[src/rtl/nlfsr_coef_feeder_if.sv]
// Coefficient-load and result bus between the coefficient feeder (master side)
// and the NLFSR / search controller (slave side).
interface nlfsr_coef_feeder_if #(
  parameter int NUM_OF_TAPS = 2
);
  logic                     start;
  logic                     ready;
  logic                     found;
  logic                     failure;
  logic                     ena;
  logic                     take_coef;
  logic [7:0]               coef;
  logic                     busy;
  logic                     done;
  logic                     hit_valid;
  logic [NUM_OF_TAPS*8-1:0] hit_taps;
  logic [15:0]              hit_count;
  logic                     timeout_err;

  modport master (
    input  start, ready, found, failure,
    output ena, take_coef, coef, busy, done, hit_valid, hit_taps, hit_count, timeout_err
  );

  modport slave (
    output start, ready, found, failure,
    input  ena, take_coef, coef, busy, done, hit_valid, hit_taps, hit_count, timeout_err
  );
endinterface

[src/rtl/nlfsr_coef_feeder.sv]
// Enumerates every strictly ascending tap tuple, streams it byte-serially into
// one NLFSR and collects the tuples the NLFSR reports as found.
module nlfsr_coef_feeder #(
  parameter int BYTES       = 4,
  parameter int NUM_OF_TAPS = 2,
  parameter int GAP_CYC     = 8,
  parameter int TIMEOUT     = 1024
) (
  input  logic                clk,
  input  logic                res,
  nlfsr_coef_feeder_if.master bus
);
  localparam int MAX_TAP = BYTES * 8 - 2;
  localparam int IDX_W   = (NUM_OF_TAPS > 1) ? $clog2(NUM_OF_TAPS) : 1;
  localparam int GAP_W   = $clog2(GAP_CYC + 1);
  localparam int TO_W    = $clog2(TIMEOUT + 1);

  typedef logic [NUM_OF_TAPS-1:0][7:0] tuple_t;

  typedef enum logic [2:0] {
    S_IDLE, S_WAIT_RDY, S_SEND, S_GAP, S_WAIT_RES, S_REPORT, S_NEXT, S_DONE
  } state_e;

  function automatic tuple_t first_tuple();
    tuple_t t;
    for (int i = 0; i < NUM_OF_TAPS; i++) t[i] = 8'(i + 1);
    return t;
  endfunction

  localparam tuple_t FIRST_TUPLE = first_tuple();

  state_e           state_q, state_d;
  logic [IDX_W-1:0] idx_q, idx_d;
  tuple_t           tap_q, tap_d;
  logic [7:0]       coef_q, coef_d;
  logic [GAP_W-1:0] gap_cnt_q, gap_cnt_d;
  logic [TO_W-1:0]  wait_cnt_q, wait_cnt_d;
  tuple_t           hit_taps_q, hit_taps_d;
  logic [15:0]      hit_count_q, hit_count_d;
  logic             timeout_q, timeout_d;

  logic             adv_found;
  logic [IDX_W-1:0] adv_pos;
  tuple_t           tap_adv;

  // Odometer step: bump the rightmost tap that still has headroom, then pack
  // every tap to its right directly behind it.
  always_comb begin
    adv_found = 1'b0;
    adv_pos   = '0;
    for (int i = 0; i < NUM_OF_TAPS; i++) begin
      if (tap_q[i] < 8'(MAX_TAP - (NUM_OF_TAPS - 1 - i))) begin
        adv_found = 1'b1;
        adv_pos   = IDX_W'(i);
      end
    end
    tap_adv    = tap_q;
    tap_adv[0] = (adv_found && adv_pos == '0) ? tap_q[0] + 8'd1 : tap_q[0];
    for (int j = 1; j < NUM_OF_TAPS; j++) begin
      if (adv_found && IDX_W'(j) == adv_pos) tap_adv[j] = tap_q[j] + 8'd1;
      else if (adv_found && IDX_W'(j) > adv_pos) tap_adv[j] = tap_adv[j-1] + 8'd1;
    end
  end

  // NOTE: every always_comb output gets a default first so no path leaves a
  // signal unassigned, which would otherwise infer a latch.
  always_comb begin
    state_d     = state_q;
    idx_d       = idx_q;
    tap_d       = tap_q;
    coef_d      = coef_q;
    gap_cnt_d   = gap_cnt_q;
    wait_cnt_d  = wait_cnt_q;
    hit_taps_d  = hit_taps_q;
    hit_count_d = hit_count_q;
    timeout_d   = timeout_q;

    unique case (state_q)
      S_IDLE, S_DONE: begin
        if (bus.start) begin
          state_d     = S_WAIT_RDY;
          idx_d       = '0;
          tap_d       = FIRST_TUPLE;
          hit_count_d = '0;
          timeout_d   = 1'b0;
        end
      end
      S_WAIT_RDY: begin
        if (bus.ready) begin
          state_d = S_SEND;
          coef_d  = tap_q[idx_q];
        end
      end
      S_SEND: begin
        state_d   = S_GAP;
        gap_cnt_d = '0;
      end
      S_GAP: begin
        if (gap_cnt_q == GAP_W'(GAP_CYC - 1)) begin
          if (idx_q < IDX_W'(NUM_OF_TAPS - 1)) begin
            idx_d   = idx_q + 1'b1;
            state_d = S_WAIT_RDY;
          end else begin
            state_d    = S_WAIT_RES;
            wait_cnt_d = '0;
          end
        end else begin
          gap_cnt_d = gap_cnt_q + 1'b1;
        end
      end
      S_WAIT_RES: begin
        if (bus.found) begin
          state_d    = S_REPORT;
          hit_taps_d = tap_q;
          if (hit_count_q != 16'hFFFF) hit_count_d = hit_count_q + 16'd1;
        end else if (bus.failure) begin
          state_d = S_NEXT;
        end else if (wait_cnt_q == TO_W'(TIMEOUT - 1)) begin
          state_d   = S_NEXT;
          timeout_d = 1'b1;
        end else begin
          wait_cnt_d = wait_cnt_q + 1'b1;
        end
      end
      S_REPORT: state_d = S_NEXT;
      S_NEXT: begin
        if (adv_found) begin
          tap_d   = tap_adv;
          idx_d   = '0;
          state_d = S_WAIT_RDY;
        end else begin
          state_d = S_DONE;
        end
      end
      default: state_d = S_IDLE;
    endcase
  end

  // NOTE: sequential state uses non-blocking assignments so every register
  // samples pre-edge values regardless of statement order.
  always_ff @(posedge clk or negedge res) begin
    if (!res) begin
      state_q     <= S_IDLE;
      idx_q       <= '0;
      tap_q       <= FIRST_TUPLE;
      coef_q      <= '0;
      gap_cnt_q   <= '0;
      wait_cnt_q  <= '0;
      hit_taps_q  <= '0;
      hit_count_q <= '0;
      timeout_q   <= 1'b0;
    end else begin
      state_q     <= state_d;
      idx_q       <= idx_d;
      tap_q       <= tap_d;
      coef_q      <= coef_d;
      gap_cnt_q   <= gap_cnt_d;
      wait_cnt_q  <= wait_cnt_d;
      hit_taps_q  <= hit_taps_d;
      hit_count_q <= hit_count_d;
      timeout_q   <= timeout_d;
    end
  end

  // Strobes decode straight from the state so reset forces them low at once.
  assign bus.busy        = (state_q != S_IDLE) && (state_q != S_DONE);
  assign bus.done        = (state_q == S_DONE);
  assign bus.ena         = bus.busy && (state_q != S_NEXT);
  assign bus.take_coef   = (state_q == S_SEND);
  assign bus.hit_valid   = (state_q == S_REPORT);
  assign bus.coef        = coef_q;
  assign bus.hit_taps    = hit_taps_q;
  assign bus.hit_count   = hit_count_q;
  assign bus.timeout_err = timeout_q;
endmodule

[src/flat_wrapper.sv]
// flat-port wrapper written by rule: the top's interface ports become plain ports
module nlfsr_coef_feeder_flat 
#(
  parameter int BYTES       = 4,
  parameter int NUM_OF_TAPS = 2,
  parameter int GAP_CYC     = 8,
  parameter int TIMEOUT     = 1024
)
  (clk, res, bus_start, bus_ready, bus_found, bus_failure, bus_ena, bus_take_coef, bus_coef, bus_busy, bus_done, bus_hit_valid, bus_hit_taps, bus_hit_count, bus_timeout_err);
  nlfsr_coef_feeder_if #(.NUM_OF_TAPS(NUM_OF_TAPS)) bus_i ();
  input  logic clk;
  input  logic res;
  input wire logic [$bits(bus_i.start)-1:0] bus_start;
  input wire logic [$bits(bus_i.ready)-1:0] bus_ready;
  input wire logic [$bits(bus_i.found)-1:0] bus_found;
  input wire logic [$bits(bus_i.failure)-1:0] bus_failure;
  output wire logic [$bits(bus_i.ena)-1:0] bus_ena;
  output wire logic [$bits(bus_i.take_coef)-1:0] bus_take_coef;
  output wire logic [$bits(bus_i.coef)-1:0] bus_coef;
  output wire logic [$bits(bus_i.busy)-1:0] bus_busy;
  output wire logic [$bits(bus_i.done)-1:0] bus_done;
  output wire logic [$bits(bus_i.hit_valid)-1:0] bus_hit_valid;
  output wire logic [$bits(bus_i.hit_taps)-1:0] bus_hit_taps;
  output wire logic [$bits(bus_i.hit_count)-1:0] bus_hit_count;
  output wire logic [$bits(bus_i.timeout_err)-1:0] bus_timeout_err;
  assign bus_i.start = bus_start;
  assign bus_i.ready = bus_ready;
  assign bus_i.found = bus_found;
  assign bus_i.failure = bus_failure;
  assign bus_ena = bus_i.ena;
  assign bus_take_coef = bus_i.take_coef;
  assign bus_coef = bus_i.coef;
  assign bus_busy = bus_i.busy;
  assign bus_done = bus_i.done;
  assign bus_hit_valid = bus_i.hit_valid;
  assign bus_hit_taps = bus_i.hit_taps;
  assign bus_hit_count = bus_i.hit_count;
  assign bus_timeout_err = bus_i.timeout_err;
  nlfsr_coef_feeder #(.BYTES(BYTES), .NUM_OF_TAPS(NUM_OF_TAPS), .GAP_CYC(GAP_CYC), .TIMEOUT(TIMEOUT)) u_core (.clk(clk), .res(res), .bus(bus_i));
endmodule
[config.mk]
export PLATFORM = asap7
export DESIGN_NAME = nlfsr_coef_feeder_flat
export DESIGN_NICKNAME = d
export VERILOG_FILES = /design/src/rtl/nlfsr_coef_feeder_if.sv /design/src/rtl/nlfsr_coef_feeder.sv /design/src/flat_wrapper.sv
export SDC_FILE = /design/constraint.sdc
export NUM_CORES = 1
export LEC_CHECK = 0
export ABC_CLOCK_PERIOD_IN_PS = 500
export BUFFER_PORTS_ARGS = -buffer_cell BUFx2_ASAP7_75t_R
export CAP_MARGIN = 20
export CORE_MARGIN = 3
export CORE_UTILIZATION = 40
export CORNER = TC
export CTS_CLUSTER_DIAMETER = 50
export DETAILED_ROUTE_END_ITERATION = 12
export GPL_ROUTABILITY_DRIVEN = 0
export HOLD_SLACK_MARGIN = 15.0
export PLACE_DENSITY_LB_ADDON = 0.08
export SYNTH_ARGS = -nofsm -noshare
export SYNTH_HDL_FRONTEND = slang
export SYNTH_SLANG_ARGS = --single-unit
[constraint.sdc]
# times in ps, capacitances in fF
create_clock -name clk -period 500 [get_ports clk]
set_input_delay 50 -clock clk [delete_from_list [all_inputs] [get_ports clk]]
set_output_delay 50 -clock clk [all_outputs]
set_load 10 [all_outputs]
[asap7_excerpts/config.mk]
# Excerpt of asap7/config.mk
# The design's config.mk overrides what is set with ?=.
export DONT_USE_CELLS          = *x1p*_ASAP7* *xp*_ASAP7*
export DONT_USE_CELLS          += SDF* ICG*
export IO_PLACER_H             ?= M4
export IO_PLACER_V             ?= M5
export PLACE_DENSITY ?= 0.60
export MIN_ROUTING_LAYER       ?= M2
export MIN_CLK_ROUTING_LAYER   ?= M4
export MAX_ROUTING_LAYER       ?= M7
[asap7_excerpts/tech.lef]
# Excerpt of asap7/lef/asap7_tech_1x_201209.lef
LAYER M2
  TYPE ROUTING ;
  DIRECTION HORIZONTAL ;
  WIDTH 0.018 ;
  PITCH 0.045 0.036 ;
END M2
LAYER M3
  TYPE ROUTING ;
  DIRECTION VERTICAL ;
  PITCH 0.036 ;
  WIDTH 0.018 ;
END M3
LAYER M4
  TYPE ROUTING ;
  DIRECTION HORIZONTAL ;
  PITCH 0.048 ;
  WIDTH 0.024 ;
END M4
LAYER M5
  TYPE ROUTING ;
  DIRECTION VERTICAL ;
  PITCH 0.048 ;
  WIDTH 0.024 ;
END M5
LAYER M6
  TYPE ROUTING ;
  DIRECTION HORIZONTAL ;
  PITCH 0.064 ;
  WIDTH 0.032 ;
END M6
LAYER M7
  TYPE ROUTING ;
  DIRECTION VERTICAL ;
  PITCH 0.064 ;
  WIDTH 0.032 ;
  TYPE ROUTING ;
  DIRECTION VERTICAL ;
END M7
# Excerpt of asap7/lef/asap7sc7p5t_28_R_1x_220121a.lef
SITE asap7sc7p5t
  CLASS CORE ;
  SIZE 0.054 BY 0.270 ;
END asap7sc7p5t
[asap7_excerpts/setRC.tcl]
# Excerpt of asap7/setRC.tcl
# Resistance in kohm and capacitance in fF, per um of wire. Final timing uses extracted values instead.
set_layer_rc -layer M2 -resistance 4.62311E-02 -capacitance 1.84542E-01
set_layer_rc -layer M3 -resistance 3.63251E-02 -capacitance 1.53955E-01
set_layer_rc -layer M4 -resistance 2.03083E-02 -capacitance 1.89434E-01
set_layer_rc -layer M5 -resistance 1.93005E-02 -capacitance 1.71593E-01
set_layer_rc -layer M6 -resistance 1.18619E-02 -capacitance 1.76146E-01
set_layer_rc -layer M7 -resistance 1.25311E-02 -capacitance 1.47030E-01
set_wire_rc -signal -resistance 3.23151E-02 -capacitance 1.73323E-01
set_wire_rc -clock -resistance 5.13971E-02 -capacitance 1.44549E-01
[asap7_excerpts/cells.lib]
/* Excerpt of the cell library that the flow read, with its values unchanged. It holds, for a
   selection of cell families, the type with the most total area after synthesis (run 1). Some cells
   of the worst setup path after layout (run 1) are included. Delay tables are given for some arcs
   of that path, cut to the rows and columns near its slews and loads. Of an arc's conditions, only
   those that set its delay on the path are kept. Units and nominal conditions, the same in each
   file, are given once. Other cells, attributes and tables are omitted. */
/* asap7/lib/NLDM/asap7sc7p5t_AO_RVT_TT_nldm_211120.lib.gz */
library (asap7sc7p5t_AO_RVT_TT_nldm_211120) {
  delay_model : table_lookup;
  capacitive_load_unit (1,ff);
  leakage_power_unit : "1pW";
  time_unit : "1ps";
  voltage_unit : "1V";
  nom_temperature : 25;
  nom_voltage : 0.7;
  operating_conditions (PVT_0P7V_25C) {
    process : 1;
    temperature : 25;
    voltage : 0.7;
  }
  lu_table_template (delay_template_7x7_x1) {
    variable_1 : input_net_transition;
    variable_2 : total_output_net_capacitance;
  }
  cell (AO21x1_ASAP7_75t_R) {
    area : 0.08748;
    leakage_power () {
      value : 121.333;
    }
    pin (Y) {
      direction : output;
      function : "(A1 * A2) + (B)";
      max_capacitance : 46.08;
      timing () {
        related_pin : "A1";
        timing_sense : positive_unate;
        timing_type : combinational;
        cell_fall (delay_template_7x7_x1) {
          index_1 ("10, 20, 40");
          index_2 ("2.88, 5.76, 11.52, 23.04");
          values ( \
            "29.479, 39.152, 57.9507, 95.3155", \
            "32.7291, 42.4191, 61.2048, 98.5724", \
            "38.3962, 48.1216, 66.9248, 104.294" \
          );
        }
      }
    }
    pin (A1) {
      direction : input;
      capacitance : 0.556025;
    }
    pin (A2) {
      direction : input;
      capacitance : 0.57002;
    }
    pin (B) {
      direction : input;
      capacitance : 0.570737;
    }
  }
  cell (AO32x1_ASAP7_75t_R) {
    area : 0.11664;
    pin (Y) {
      direction : output;
      function : "(A1 * A2 * A3) + (B1 * B2)";
      max_capacitance : 46.08;
      timing () {
        related_pin : "B2";
        timing_sense : positive_unate;
        timing_type : combinational;
        when : "(A1 * A2 * !A3 * B1)";
        cell_fall (delay_template_7x7_x1) {
          index_1 ("40, 80");
          index_2 ("5.76, 11.52, 23.04");
          values ( \
            "59.1734, 78.2181, 115.872", \
            "70.2046, 89.2838, 126.811" \
          );
        }
      }
    }
    pin (A1) {
      direction : input;
      capacitance : 0.502399;
    }
    pin (A2) {
      direction : input;
      capacitance : 0.416872;
    }
    pin (A3) {
      direction : input;
      capacitance : 0.465327;
    }
    pin (B1) {
      direction : input;
      capacitance : 0.443051;
    }
    pin (B2) {
      direction : input;
      capacitance : 0.401133;
    }
  }
}
/* asap7/lib/NLDM/asap7sc7p5t_OA_RVT_TT_nldm_211120.lib.gz */
library (asap7sc7p5t_OA_RVT_TT_nldm_211120) {
  cell (OA21x2_ASAP7_75t_R) {
    area : 0.10206;
    leakage_power () {
      value : 177.822;
    }
    pin (Y) {
      direction : output;
      function : "(A1 * B) + (A2 * B)";
      max_capacitance : 92.16;
    }
    pin (A1) {
      direction : input;
      capacitance : 0.554684;
    }
    pin (A2) {
      direction : input;
      capacitance : 0.584891;
    }
    pin (B) {
      direction : input;
      capacitance : 0.572654;
    }
  }
}
/* asap7/lib/NLDM/asap7sc7p5t_SEQ_RVT_TT_nldm_220123.lib */
library (asap7sc7p5t_SEQ_RVT_TT_nldm_220123) {
  lu_table_template (delay_template_7x7) {
    variable_1 : input_net_transition;
    variable_2 : total_output_net_capacitance;
  }
  cell (DFFASRHQNx1_ASAP7_75t_R) {
    area : 0.37908;
    leakage_power () {
      value : 288.555;
    }
    pin (QN) {
      direction : output;
      function : "IQN";
      max_capacitance : 46.08;
      timing () {
        related_pin : "CLK";
        timing_sense : non_unate;
        timing_type : rising_edge;
        cell_fall (delay_template_7x7) {
          index_1 ("20, 40");
          index_2 ("2.88, 5.76, 11.52");
          values ( \
            "72.3062, 85.7377, 107.359", \
            "77.9739, 91.4094, 113.046" \
          );
        }
      }
    }
    pin (CLK) {
      direction : input;
      capacitance : 0.462899;
    }
    pin (D) {
      direction : input;
      capacitance : 0.561679;
    }
    pin (RESETN) {
      direction : input;
      capacitance : 0.73979;
    }
    pin (SETN) {
      direction : input;
      capacitance : 1.07945;
    }
    ff (IQN,IQNN) {
      clear : "!SETN";
      clocked_on : "CLK";
      next_state : "!D";
      preset : "!RESETN";
    }
  }
}
/* asap7/lib/NLDM/asap7sc7p5t_SIMPLE_RVT_TT_nldm_211120.lib.gz */
library (asap7sc7p5t_SIMPLE_RVT_TT_nldm_211120) {
  lu_table_template (delay_template_7x7_x1) {
    variable_1 : input_net_transition;
    variable_2 : total_output_net_capacitance;
  }
  cell (AND2x2_ASAP7_75t_R) {
    area : 0.08748;
    pin (Y) {
      direction : output;
      function : "(A * B)";
      max_capacitance : 92.16;
      timing () {
        related_pin : "B";
        timing_sense : positive_unate;
        timing_type : combinational;
        cell_rise (delay_template_7x7_x1) {
          index_1 ("5, 10");
          index_2 ("1.44, 2.88");
          values ( \
            "19.3874, 22.9997", \
            "21.042, 24.6474" \
          );
        }
      }
    }
    pin (A) {
      direction : input;
      capacitance : 0.483326;
    }
    pin (B) {
      direction : input;
      capacitance : 0.526322;
    }
  }
  cell (OR3x1_ASAP7_75t_R) {
    area : 0.08748;
    pin (Y) {
      direction : output;
      function : "(A) + (B) + (C)";
      max_capacitance : 46.08;
      timing () {
        related_pin : "C";
        timing_sense : positive_unate;
        timing_type : combinational;
        cell_fall (delay_template_7x7_x1) {
          index_1 ("80, 160");
          index_2 ("1.44, 2.88");
          values ( \
            "43.9123, 50.0861", \
            "51.9898, 58.5046" \
          );
        }
      }
    }
    pin (A) {
      direction : input;
      capacitance : 0.591509;
    }
    pin (B) {
      direction : input;
      capacitance : 0.553062;
    }
    pin (C) {
      direction : input;
      capacitance : 0.553348;
    }
  }
  cell (XNOR2x2_ASAP7_75t_R) {
    area : 0.16038;
    pin (Y) {
      direction : output;
      function : "(A * B) + (!A * !B)";
      max_capacitance : 92.16;
      timing () {
        related_pin : "B";
        timing_sense : negative_unate;
        timing_type : combinational;
        when : "!A";
        cell_rise (delay_template_7x7_x1) {
          index_1 ("10, 20, 40, 80");
          index_2 ("1.44, 2.88, 5.76");
          values ( \
            "29.7374, 33.0178, 39.0257", \
            "32.7222, 36.0274, 42.0367", \
            "37.669, 40.9712, 46.978", \
            "44.5061, 47.8157, 53.7842" \
          );
        }
      }
    }
    pin (A) {
      direction : input;
      capacitance : 0.972655;
    }
    pin (B) {
      direction : input;
      capacitance : 0.940348;
    }
  }
}
==> The excerpt's cells in the synthesized netlist (run 1) <==
{ "synth_cells_by_type": {"columns": ["lib_cell", "n", "total_area_um2"], "rows": [
  ["DFFASRHQNx1", 76, 28.810],
  ["OA21x2", 34, 3.470],
  ["AO21x1", 38, 3.324],
  ["AND2x2", 28, 2.449],
  ["OR3x1", 23, 2.012],
  ["XNOR2x2", 9, 1.443],
  ["AO32x1", 5, 0.583],
  ["types not in the excerpt (30)", 246, 20.747],
  ["total", 459, 62.840]
]} }

==> Cell delays on the worst setup path of the routed design (run 1) <==
Loads are pin plus wire capacitance. Wire resistance can move a delay away from a plain table lookup.
{ "layout_path_start": {"kind": "register to register", "launch_clock_arrival_ps": 63.5} }
{ "layout_arcs": {"columns": ["lib_cell", "pins", "edges", "input_wire_delay_ps", "input_slew_ps", "fanout", "load_cap_fF", "arc_delay_ps", "t_out_ps"], "rows": [
  ["DFFASRHQNx1", "CLK to QN", "rise to fall", 0.0, 23.4, 12, 8.78, 97.6, 161.1],
  ["OR3x1", "B to Y", "fall to fall", 0.7, 79.5, 4, 3.29, 53.5, 215.3],
  ["AO21x1", "A1 to Y", "fall to fall", 0.3, 31.2, 13, 9.61, 56.9, 272.4],
  ["AO32x1", "B2 to Y", "fall to fall", 0.6, 73.6, 15, 11.40, 85.5, 358.5],
  ["OR3x1", "C to Y", "fall to fall", 2.8, 88.5, 3, 2.54, 49.4, 410.7],
  ["XNOR2x2", "B to Y", "fall to rise", 0.2, 26.0, 1, 0.59, 32.2, 443.2],
  ["AND2x2", "B to Y", "rise to rise", 0.0, 9.1, 1, 0.63, 18.7, 461.9]
]} }
{ "layout_capture": {"arrival_time_ps": 462.0, "t_required_ps": 548.4, "slack_ps": 86.4} }

==> results_dict.tcl, run 1 <==
set metrics [dict create \
    p_seq_frac 0.317 \
    grt_pass1_vias 3992 \
    synth-compound-area-share 0.198 \
    syn_area_um2 62.8 \
    die_x_um 18.5 \
    rows 45 \
    async_reset_ff_frac 1.00 \
    wl_per_cell_um 1.93 \
    m3_length_um 618 \
    m2Wirelength_um 521 \
    syn_inst 459 \
    worst_path_most_repeated_cell "OR3x1" \
    yosys_most_used_dff "DFFASRHQNx1" \
    rsz0062_at_grt "no" \
    cts_max_path_buffers 2 \
    vias 4424 \
    syn_avg_cell_area_um2 0.137 \
    post-route-period-util 0.827 \
    synth_commonest_cells "76 x DFFASRHQNx1, 76 x INVx1, 38 x AO21x1" \
    synthToLayoutAreaGrowth_pct 15.5 \
    final_antenna_net_count 0 \
    fin_tns_setup_ps 0 \
    fin_crit_ps 414 \
    drv_cap 0 \
    placed_cells 659 \
    drt_iter0_markers 148 \
    drc 0 \
    drt_first_pass_iters 4 \
    total_power_mw 0.822 \
    cts.repair.resized 0 \
    hold_path.class "in -> reg" \
    nets 586 \
    synth_seq_cells 76 \
    cts_buffers 9 \
    clock-sinks 76 \
    synth_top_area_frac 0.458 \
    path_clk_slew_ps 23 \
    power_density_mw_per_mm2 11300 \
    max_slew_margin 0.211 \
    die_h_um 18.5 \
    p_switching_mw 0.406 \
    endpoint_kind "flop" \
    cts_max_level 3 \
    drive_above_1_share 0.281 \
    yosysTopAreaCell "DFFASRHQNx1" \
    worstSetupStartpointType "flop" \
    grt_max_degree 57 \
    stdcell_count 674 \
    ys_seq_area_frac 0.458 \
    synth_fa_ha_area_frac 0 \
    path_cells "OR3x1 -> AO21x1 -> AO32x1 -> OR3x1 -> XNOR2x2 -> AND2x2" \
    outcome "completed" \
    final_cell_area_um2 72.6 \
    cts_setup_buffers 0 \
    fin_skew_ps 4.66 \
    worstSetupPathType "reg -> reg" \
    fmax_mhz 2420 \
    synth_comb_area_leader "simple AND/OR/NAND/NOR gates" \
    clockRootBuffer "BUFx4" \
    overflow 0 \
    slowest_delay_ps 98 \
    grt_pass1_wl_um 2070 \
    synth_xor_area_frac 0.0311 \
    initial_core_util 0.415 \
    yosys_warnings 1 \
    top_layer_used "M5" \
    drv_slew 0 \
    cp_slowest_cell "DFFASRHQNx1" \
    synthTopCellsByArea "DFFASRHQNx1 46%, OA21x2 5.5%, AO21x1 5.3%" \
    setup-violations-final 0 \
    io_pins 52 \
    port_buffers 51 \
    worst_slew_pin_slew_ps 253 \
    final_util 0.479 \
    coreArea_um2 152 \
    crit_arrival_ps 462 \
    vias_per_cell 6.56 \
    dp_hpwl_um 974 \
    antenna_cells 0 \
    m4_length_um 126 \
    ctsHoldBuffers 0 \
    required_ps 548 \
    pwr-share-comb 0.553 \
    dpl_cell_area_um2 71.1 \
    worst_skew_pair.late_latency_ps 65 \
    p_int_mw 0.416 \
    hold_viol 0 \
    cts_tree "done" \
    synth_cell_type_count 37 \
    dieArea_um2 343 \
    wl_um 1300 \
    yosys.area_share.simple 0.233 \
    power_leakage_nw 51.7 \
    ir_drop_mv 2.32 \
    swShare 0.494 \
    path_max_fanout 15 \
    clockPowerShare 0.130 \
    grt.total_usage 0.0467 \
]
-- critical path, delay by kind of cell, from the launching register on --
kind             cells  cell delay (ps)
flip-flops           1               98
AND/OR/NAND/NOR      3              122
AO/OA/AOI/OAI        2              142
XOR/XNOR             1               32
-- through the flow --
step	setup WS (ps)	hold slack, ps
global placement	97.9	58.1
floorplan	158	23.3
CTS	84.9	16.1
detailed placement	89.3	58.4
finish	86.4	17.7
global route	72.3	15.5
-- cell usage in the layout (no fill, tap or decap), types with 5 or more instances in the layout --
cell	instances
AND2x2	28
AND3x1	17
AND4x1	7
AND5x1	5
AO21x1	38
AO21x2	6
AO32x1	5
AOI21x1	7
BUFx2	52
BUFx4	9
DFFASRHQNx1	76
INVx1	76
NAND2x1	32
NOR2x1	19
OA211x2	6
OA21x2	34
OAI21x1	11
OAI22x1	5
OR2x2	5
OR3x1	23
OR4x1	11
TIEHIx1	76
XNOR2x2	9
-- power groups by stage --
stage / Combinational (mW) / Clock [mW] / Sequential, mW
final: 0.454 / 0.107 / 0.260
after CTS: 0.460 / 0.110 / 0.260
after floorplan: 0.407 / 0 / 0.244
after global routing: 0.476 / 0.116 / 0.264
after detailed placement: 0.459 / 0 / 0.265
after global placement: 0.457 / 0 / 0.264
-- layer usage --
metal / vias up / GRT usage
M6: 0 / 0
M3: 191 / 0.0879
M7: - / 0
M5: 0 / 0.0142
M4: 38 / 0.0220
M1: 1698 / -
M2: 2497 / 0.104
-- worst paths after layout --
| kind | startpoint | to | slack, ps | depth (start not counted) |
|---|---|---|---|---|
| setup reg to reg | u_core.state_q[1] | u_core.bus.hit_count[2] | 86 | 6 |
| min in group asynchronous | res | u_core.bus.coef[0] | 34 | 1 |
| setup / recovery | u_core.state_q[1] | u_core.bus.hit_count[2] | 86 | 6 |
| hold reg to reg | u_core.bus.hit_count[15] | u_core.bus.hit_count[15] | 57 | 1 |
| hold / removal | bus_found | u_core.bus.hit_count[11] | 18 | 2 |
| max in group asynchronous | res | u_core.wait_cnt_q[3] | 339 | 2 |
-- registers in the layout (all words and copies together) (netlist names) --
signal                  cells
u_core.tap_q               16
u_core.state_q              3
u_core.gap_cnt_q            4
u_core.wait_cnt_q          11
u_core.bus.hit_taps        16
u_core.idx_q                1
u_core.bus.timeout_err      1
u_core.bus.hit_count       16
u_core.bus.coef             8
-- area by class of cell --
class	count	area, um^2
fillers	858	79.0
multi-input cells	287	29.1
flip-flops and latches	76	28.8
repair buffers	54	3.98
inverters	76	3.32
tie cells	76	3.32
well taps	90	2.62
clock buffers	11	1.17
clock inverters	4	0.306
-- logic make-up after synthesis --
group,Yosys count
flip-flops,76
XOR/XNOR,12
AO/OA/AOI/OAI,118
AND/OR/NAND/NOR,157
other,1
buffers and inverters,95
(Power assumes the default switching activity.)
==> run 2, diff against run 1 <==
Settings changed: ABC_CLOCK_PERIOD_IN_PS 500 to 417.
Clock period 500 ps to 417 ps, I/O delays scaled along.
==> results_dict.tcl, run 2 (synthesized netlist as in run 1, its figures left out) <==
set metrics [dict create \
    rows 45 \
    endpoint_kind "flop" \
    fmax_mhz 2640 \
    regArea_um2 28.8 \
    crit_family "compound AO/OA/AOI/OAI gates" \
    die_x_um 18.5 \
    coreArea_um2 152 \
    overflow 0 \
    cts_tree "done" \
    setup-violations-final 0 \
    grt.total_usage 0.0465 \
    initial_core_util 0.415 \
    grt_pass1_wl_um 2070 \
    path_clk_slew_ps 25 \
    p_seq_frac 0.311 \
    gr-usage-m3 0.0883 \
    power_leakage_nw 52.8 \
    dpl_cell_area_um2 71.4 \
    die_h_um 18.5 \
    required_ps 467 \
    fill_cells 813 \
    wl_um 1310 \
    dp_hpwl_um 982 \
    antenna_cells 0 \
    grt_max_degree 47 \
    max_slew_margin 0.300 \
    crit_arrival_ps 430 \
    grt_pass1_vias 3946 \
    cts_buffers 9 \
    ir_drop_mv 2.68 \
    power_density_mw_per_mm2 13700 \
    grt-busiest-layer "M2" \
    cts_max_level 3 \
    clock-sinks 76 \
    vias_per_cell 6.51 \
    clockPowerShare 0.144 \
    worstSetupStartpointType "flop" \
    worst_slew_pin_slew_ps 224 \
    drv_slew 0 \
    final_cell_area_um2 73.3 \
    slowest_delay_ps 99 \
    worst_skew_pair.late_latency_ps 66 \
    path_max_fanout 14 \
    vias 4425 \
    drive_above_1_share 0.288 \
    fin_skew_ps 4.98 \
    rsz0062_at_grt "no" \
    hold_viol 0 \
    grt_util_m2 0.105 \
    swShare 0.490 \
    pwr-share-comb 0.546 \
    synthToLayoutAreaGrowth_pct 16.7 \
    path_cells "INVx1 -> AND3x2 -> OA211x2 -> AOI21x1 -> OA21x2 -> AO21x1" \
    fin_tns_setup_ps 0 \
    drv_cap 0 \
    clockRootBuffer "BUFx4" \
    drt_first_pass_iters 3 \
    path_buf_inv 1 \
    wl_per_cell_um 1.92 \
    multiInputGateArea_um2 29.1 \
    fin_crit_ps 379 \
    cts_max_path_buffers 2 \
    dieArea_um2 343 \
    drt_iter0_markers 133 \
    p_int_mw 0.513 \
    nets 591 \
    final_antenna_net_count 0 \
    cts.repair.resized 0 \
    grtUsagem4 0.0237 \
    p_switching_mw 0.492 \
    post-route-period-util 0.909 \
    io_pins 52 \
    worstSetupPathType "reg -> reg" \
    port_buffers 51 \
    outcome "completed" \
    cp_slowest_cell "DFFASRHQNx1" \
    drc 0 \
    mostFrequentLayoutCells "76 x INVx1, 76 x DFFASRHQNx1, 76 x TIEHIx1" \
    hold_path.class "in -> reg" \
]
## run 2: final cells by class
type | instances | area share
Clock buffer | 12 | 0.0187
Tap cell | 90 | 0.0358
Sequential cell | 76 | 0.393
Tie cell | 76 | 0.0453
Inverter | 76 | 0.0453
Clock inverter | 4 | 0.00517
Multi-Input combinational cell | 287 | 0.396
Timing Repair Buffer | 59 | 0.0604
## run 2: worst reg2reg max path, stage by stage (launching register included)
cell	delay, ps
DFFASRHQNx1	99
INVx1	39
AND3x2	46
OA211x2	69
AOI21x1	57
OA21x2	39
AO21x1	16
## run 2: metal layers
| metal | share of wire | wire, um |
|---|---|---|
| M7 | 0 | 0 |
| M6 | 0 | 0 |
| M5 | 0.018 | 23 |
| M4 | 0.10 | 131 |
| M3 | 0.47 | 619 |
| M2 | 0.41 | 532 |
## run 2: final timing paths
path,slack [ps],cells past startpoint,end,from
setup / recovery,38,6,u_core.wait_cnt_q[8],u_core.state_q[2]
hold / removal,23,3,u_core.bus.hit_count[11],bus_found
setup reg to reg,38,6,u_core.wait_cnt_q[8],u_core.state_q[2]
hold reg to reg,58,1,u_core.bus.timeout_err,u_core.bus.timeout_err
max in group asynchronous,281,3,u_core.gap_cnt_q[1],res
min in group asynchronous,25,2,u_core.bus.hit_taps[12],res
## run 2: through the flow
stage                     cells  hold slack [ps]   util  worst slack [ps]  power (mW)
after floorplan             534             15.0      -              75.4       0.781
after global placement      661             58.0  0.471              50.4       0.870
after detailed placement    661             58.9  0.471              43.0       0.872
after CTS                   679             17.6  0.483              40.7        1.02
after global routing        680             21.1  0.484              24.4        1.05
final                       680             23.4  0.484              37.8        1.00
## run 2: what timing repair did
action / in CTS / in global routing
endpoints found under the hold margin: 2 / 3
hold buffers: 2 / 1
setup buffers: 0 / 0
## run 2: power groups by stage
stage	Combinational (mW)	Sequential, mW	Clock, mW
3_3_place_gp	0.553	0.317	0
5_1_grt	0.575	0.317	0.154
2_1_floorplan	0.488	0.293	0
6_report	0.548	0.312	0.145
3_5_place_dp	0.554	0.318	0
4_1_cts	0.556	0.312	0.148
==> run 3, diff against run 2 <==
Settings changed: CORE_MARGIN 3 to 1, CORE_UTILIZATION 40 to 45.
==> results_dict.tcl, run 3 (synthesized netlist as in run 1, its figures left out) <==
set metrics [dict create \
    required_ps 467 \
    clockRootBuffer "BUFx4" \
    grt_pass1_vias 4198 \
    worst_slew_pin_slew_ps 187 \
    stdcell_count 677 \
    antenna_cells 0 \
    dpl_cell_area_um2 71.3 \
    hold_viol 0 \
    synthToLayoutAreaGrowth_pct 16.8 \
    drc 0 \
    cts_buffers 9 \
    drv_slew 0 \
    final_cell_area_um2 73.4 \
    slowest_delay_ps 78 \
    placed_cells 658 \
    path_buf_inv 0 \
    grt.total_usage 0.0786 \
    rows 43 \
    ctsHoldBuffers 3 \
    vias_per_cell 6.55 \
    total_power_mw 1.01 \
    cts_max_level 3 \
    drt_first_pass_iters 2 \
    wl_um 1200 \
    drt_iter0_markers 101 \
    vias 4431 \
    overflow 0 \
    fill_cells 746 \
    endpoint_kind "flop" \
    dp_hpwl_um 873 \
    initial_core_util 0.460 \
    max_slew_margin 0.416 \
    crit_family "compound AO/OA/AOI/OAI gates" \
    grt_util_m2 0.176 \
    path_max_fanout 12 \
    die_h_um 13.8 \
    hold_ws_ps 22.9 \
    cp_slowest_cell "DFFASRHQNx1" \
    fin_skew_ps 4.10 \
    die_x_um 13.8 \
    cts_max_path_buffers 2 \
    rsz0062_at_grt "no" \
    grt_max_degree 41 \
    worst_skew_pair.late_latency_ps 64 \
    fin_tns_setup_ps 0 \
    wl_per_cell_um 1.77 \
    path_clk_slew_ps 24 \
    worstSetupPathType "reg -> reg" \
    port_buffers 51 \
    mostFrequentLayoutCells "76 x INVx1, 76 x DFFASRHQNx1, 76 x TIEHIx1" \
    coreArea_um2 137 \
    drv_cap 0 \
    grtUsagem4 0.0221 \
    cts_tree "done" \
    reg2regPathDepth 6 \
    path_cells "OR4x1 -> OR4x2 -> OA211x2 -> AOI21x1 -> OA21x2 -> AO21x1" \
    worstSetupStartpointType "flop" \
    grt-busiest-layer "M2" \
    setup-violations-final 0 \
    io_pins 52 \
    worst-path-stages 6 \
    crit_arrival_ps 423 \
    dieArea_um2 191 \
    hold_path.class "in -> async" \
    outcome "completed" \
    clock-sinks 76 \
    post-route-period-util 0.894 \
    ir_drop_mv 4.38 \
    power_leakage_nw 53.1 \
    cts_setup_buffers 0 \
    cts.repair.resized 0 \
    nets 592 \
    power_density_mw_per_mm2 13700 \
    gr-usage-m3 0.158 \
    fin_crit_ps 373 \
    fmax_mhz 2680 \
    grt_pass1_wl_um 1970 \
    final_antenna_net_count 0 \
    drive_above_1_share 0.289 \
]
[run 3: changes by cell type in the layout (fill, tap and decap cells not counted), sizes merged]
cell	previous run	this run
BUF	71	72
[run 3: layer usage]
metal  vias to the layer above  wire length (um)  part of all wire
M1                        1711                 -                 -
M2                        2514               497              0.42
M3                         169               587              0.49
M4                          37                72             0.060
M5                           0                38             0.032
M6                           0                 0                 0
M7                           -                 0                 0
[run 3: through the flow]
step / utilization / setup slack [ps]
finish: 0.537 / 44.4
global placement: 0.522 / 56.7
floorplan: - / 75.4
detailed placement: 0.522 / 46.6
CTS: 0.537 / 45.6
global route: 0.537 / 32.0
[run 3: path summary, 6_finish.rpt]
check / slack [ps] / endpoint / startpoint
setup / recovery: 44 / u_core.wait_cnt_q[8] / u_core.wait_cnt_q[0]
hold / removal: 23 / u_core.bus.coef[0] / res
setup reg to reg: 44 / u_core.wait_cnt_q[8] / u_core.wait_cnt_q[0]
hold reg to reg: 57 / u_core.bus.hit_count[15] / u_core.bus.hit_count[15]
max in group asynchronous: 287 / u_core.wait_cnt_q[6] / res
min in group clk: 25 / u_core.bus.hit_count[11] / bus_found
[run 3: final cells by class]
type | count | area, um^2 | area share
tie cells | 76 | 3.32 | 0.0453
flip-flops and latches | 76 | 28.8 | 0.393
clock inverters | 4 | 0.365 | 0.00497
repair buffers | 60 | 4.52 | 0.0616
clock buffers | 12 | 1.47 | 0.0201
inverters | 76 | 3.32 | 0.0453
multi-input cells | 287 | 29.1 | 0.396
well taps | 86 | 2.51 | 0.0342
[run 3: power breakdown]
| group | leakage, nW | switching [mW] | total, mW | internal, mW |
|---|---|---|---|---|
| clock network | 2.29 | 0.0796 | 0.149 | 0.0697 |
| logic | 38.7 | 0.350 | 0.547 | 0.196 |
| registers | 12.1 | 0.0592 | 0.312 | 0.252 |
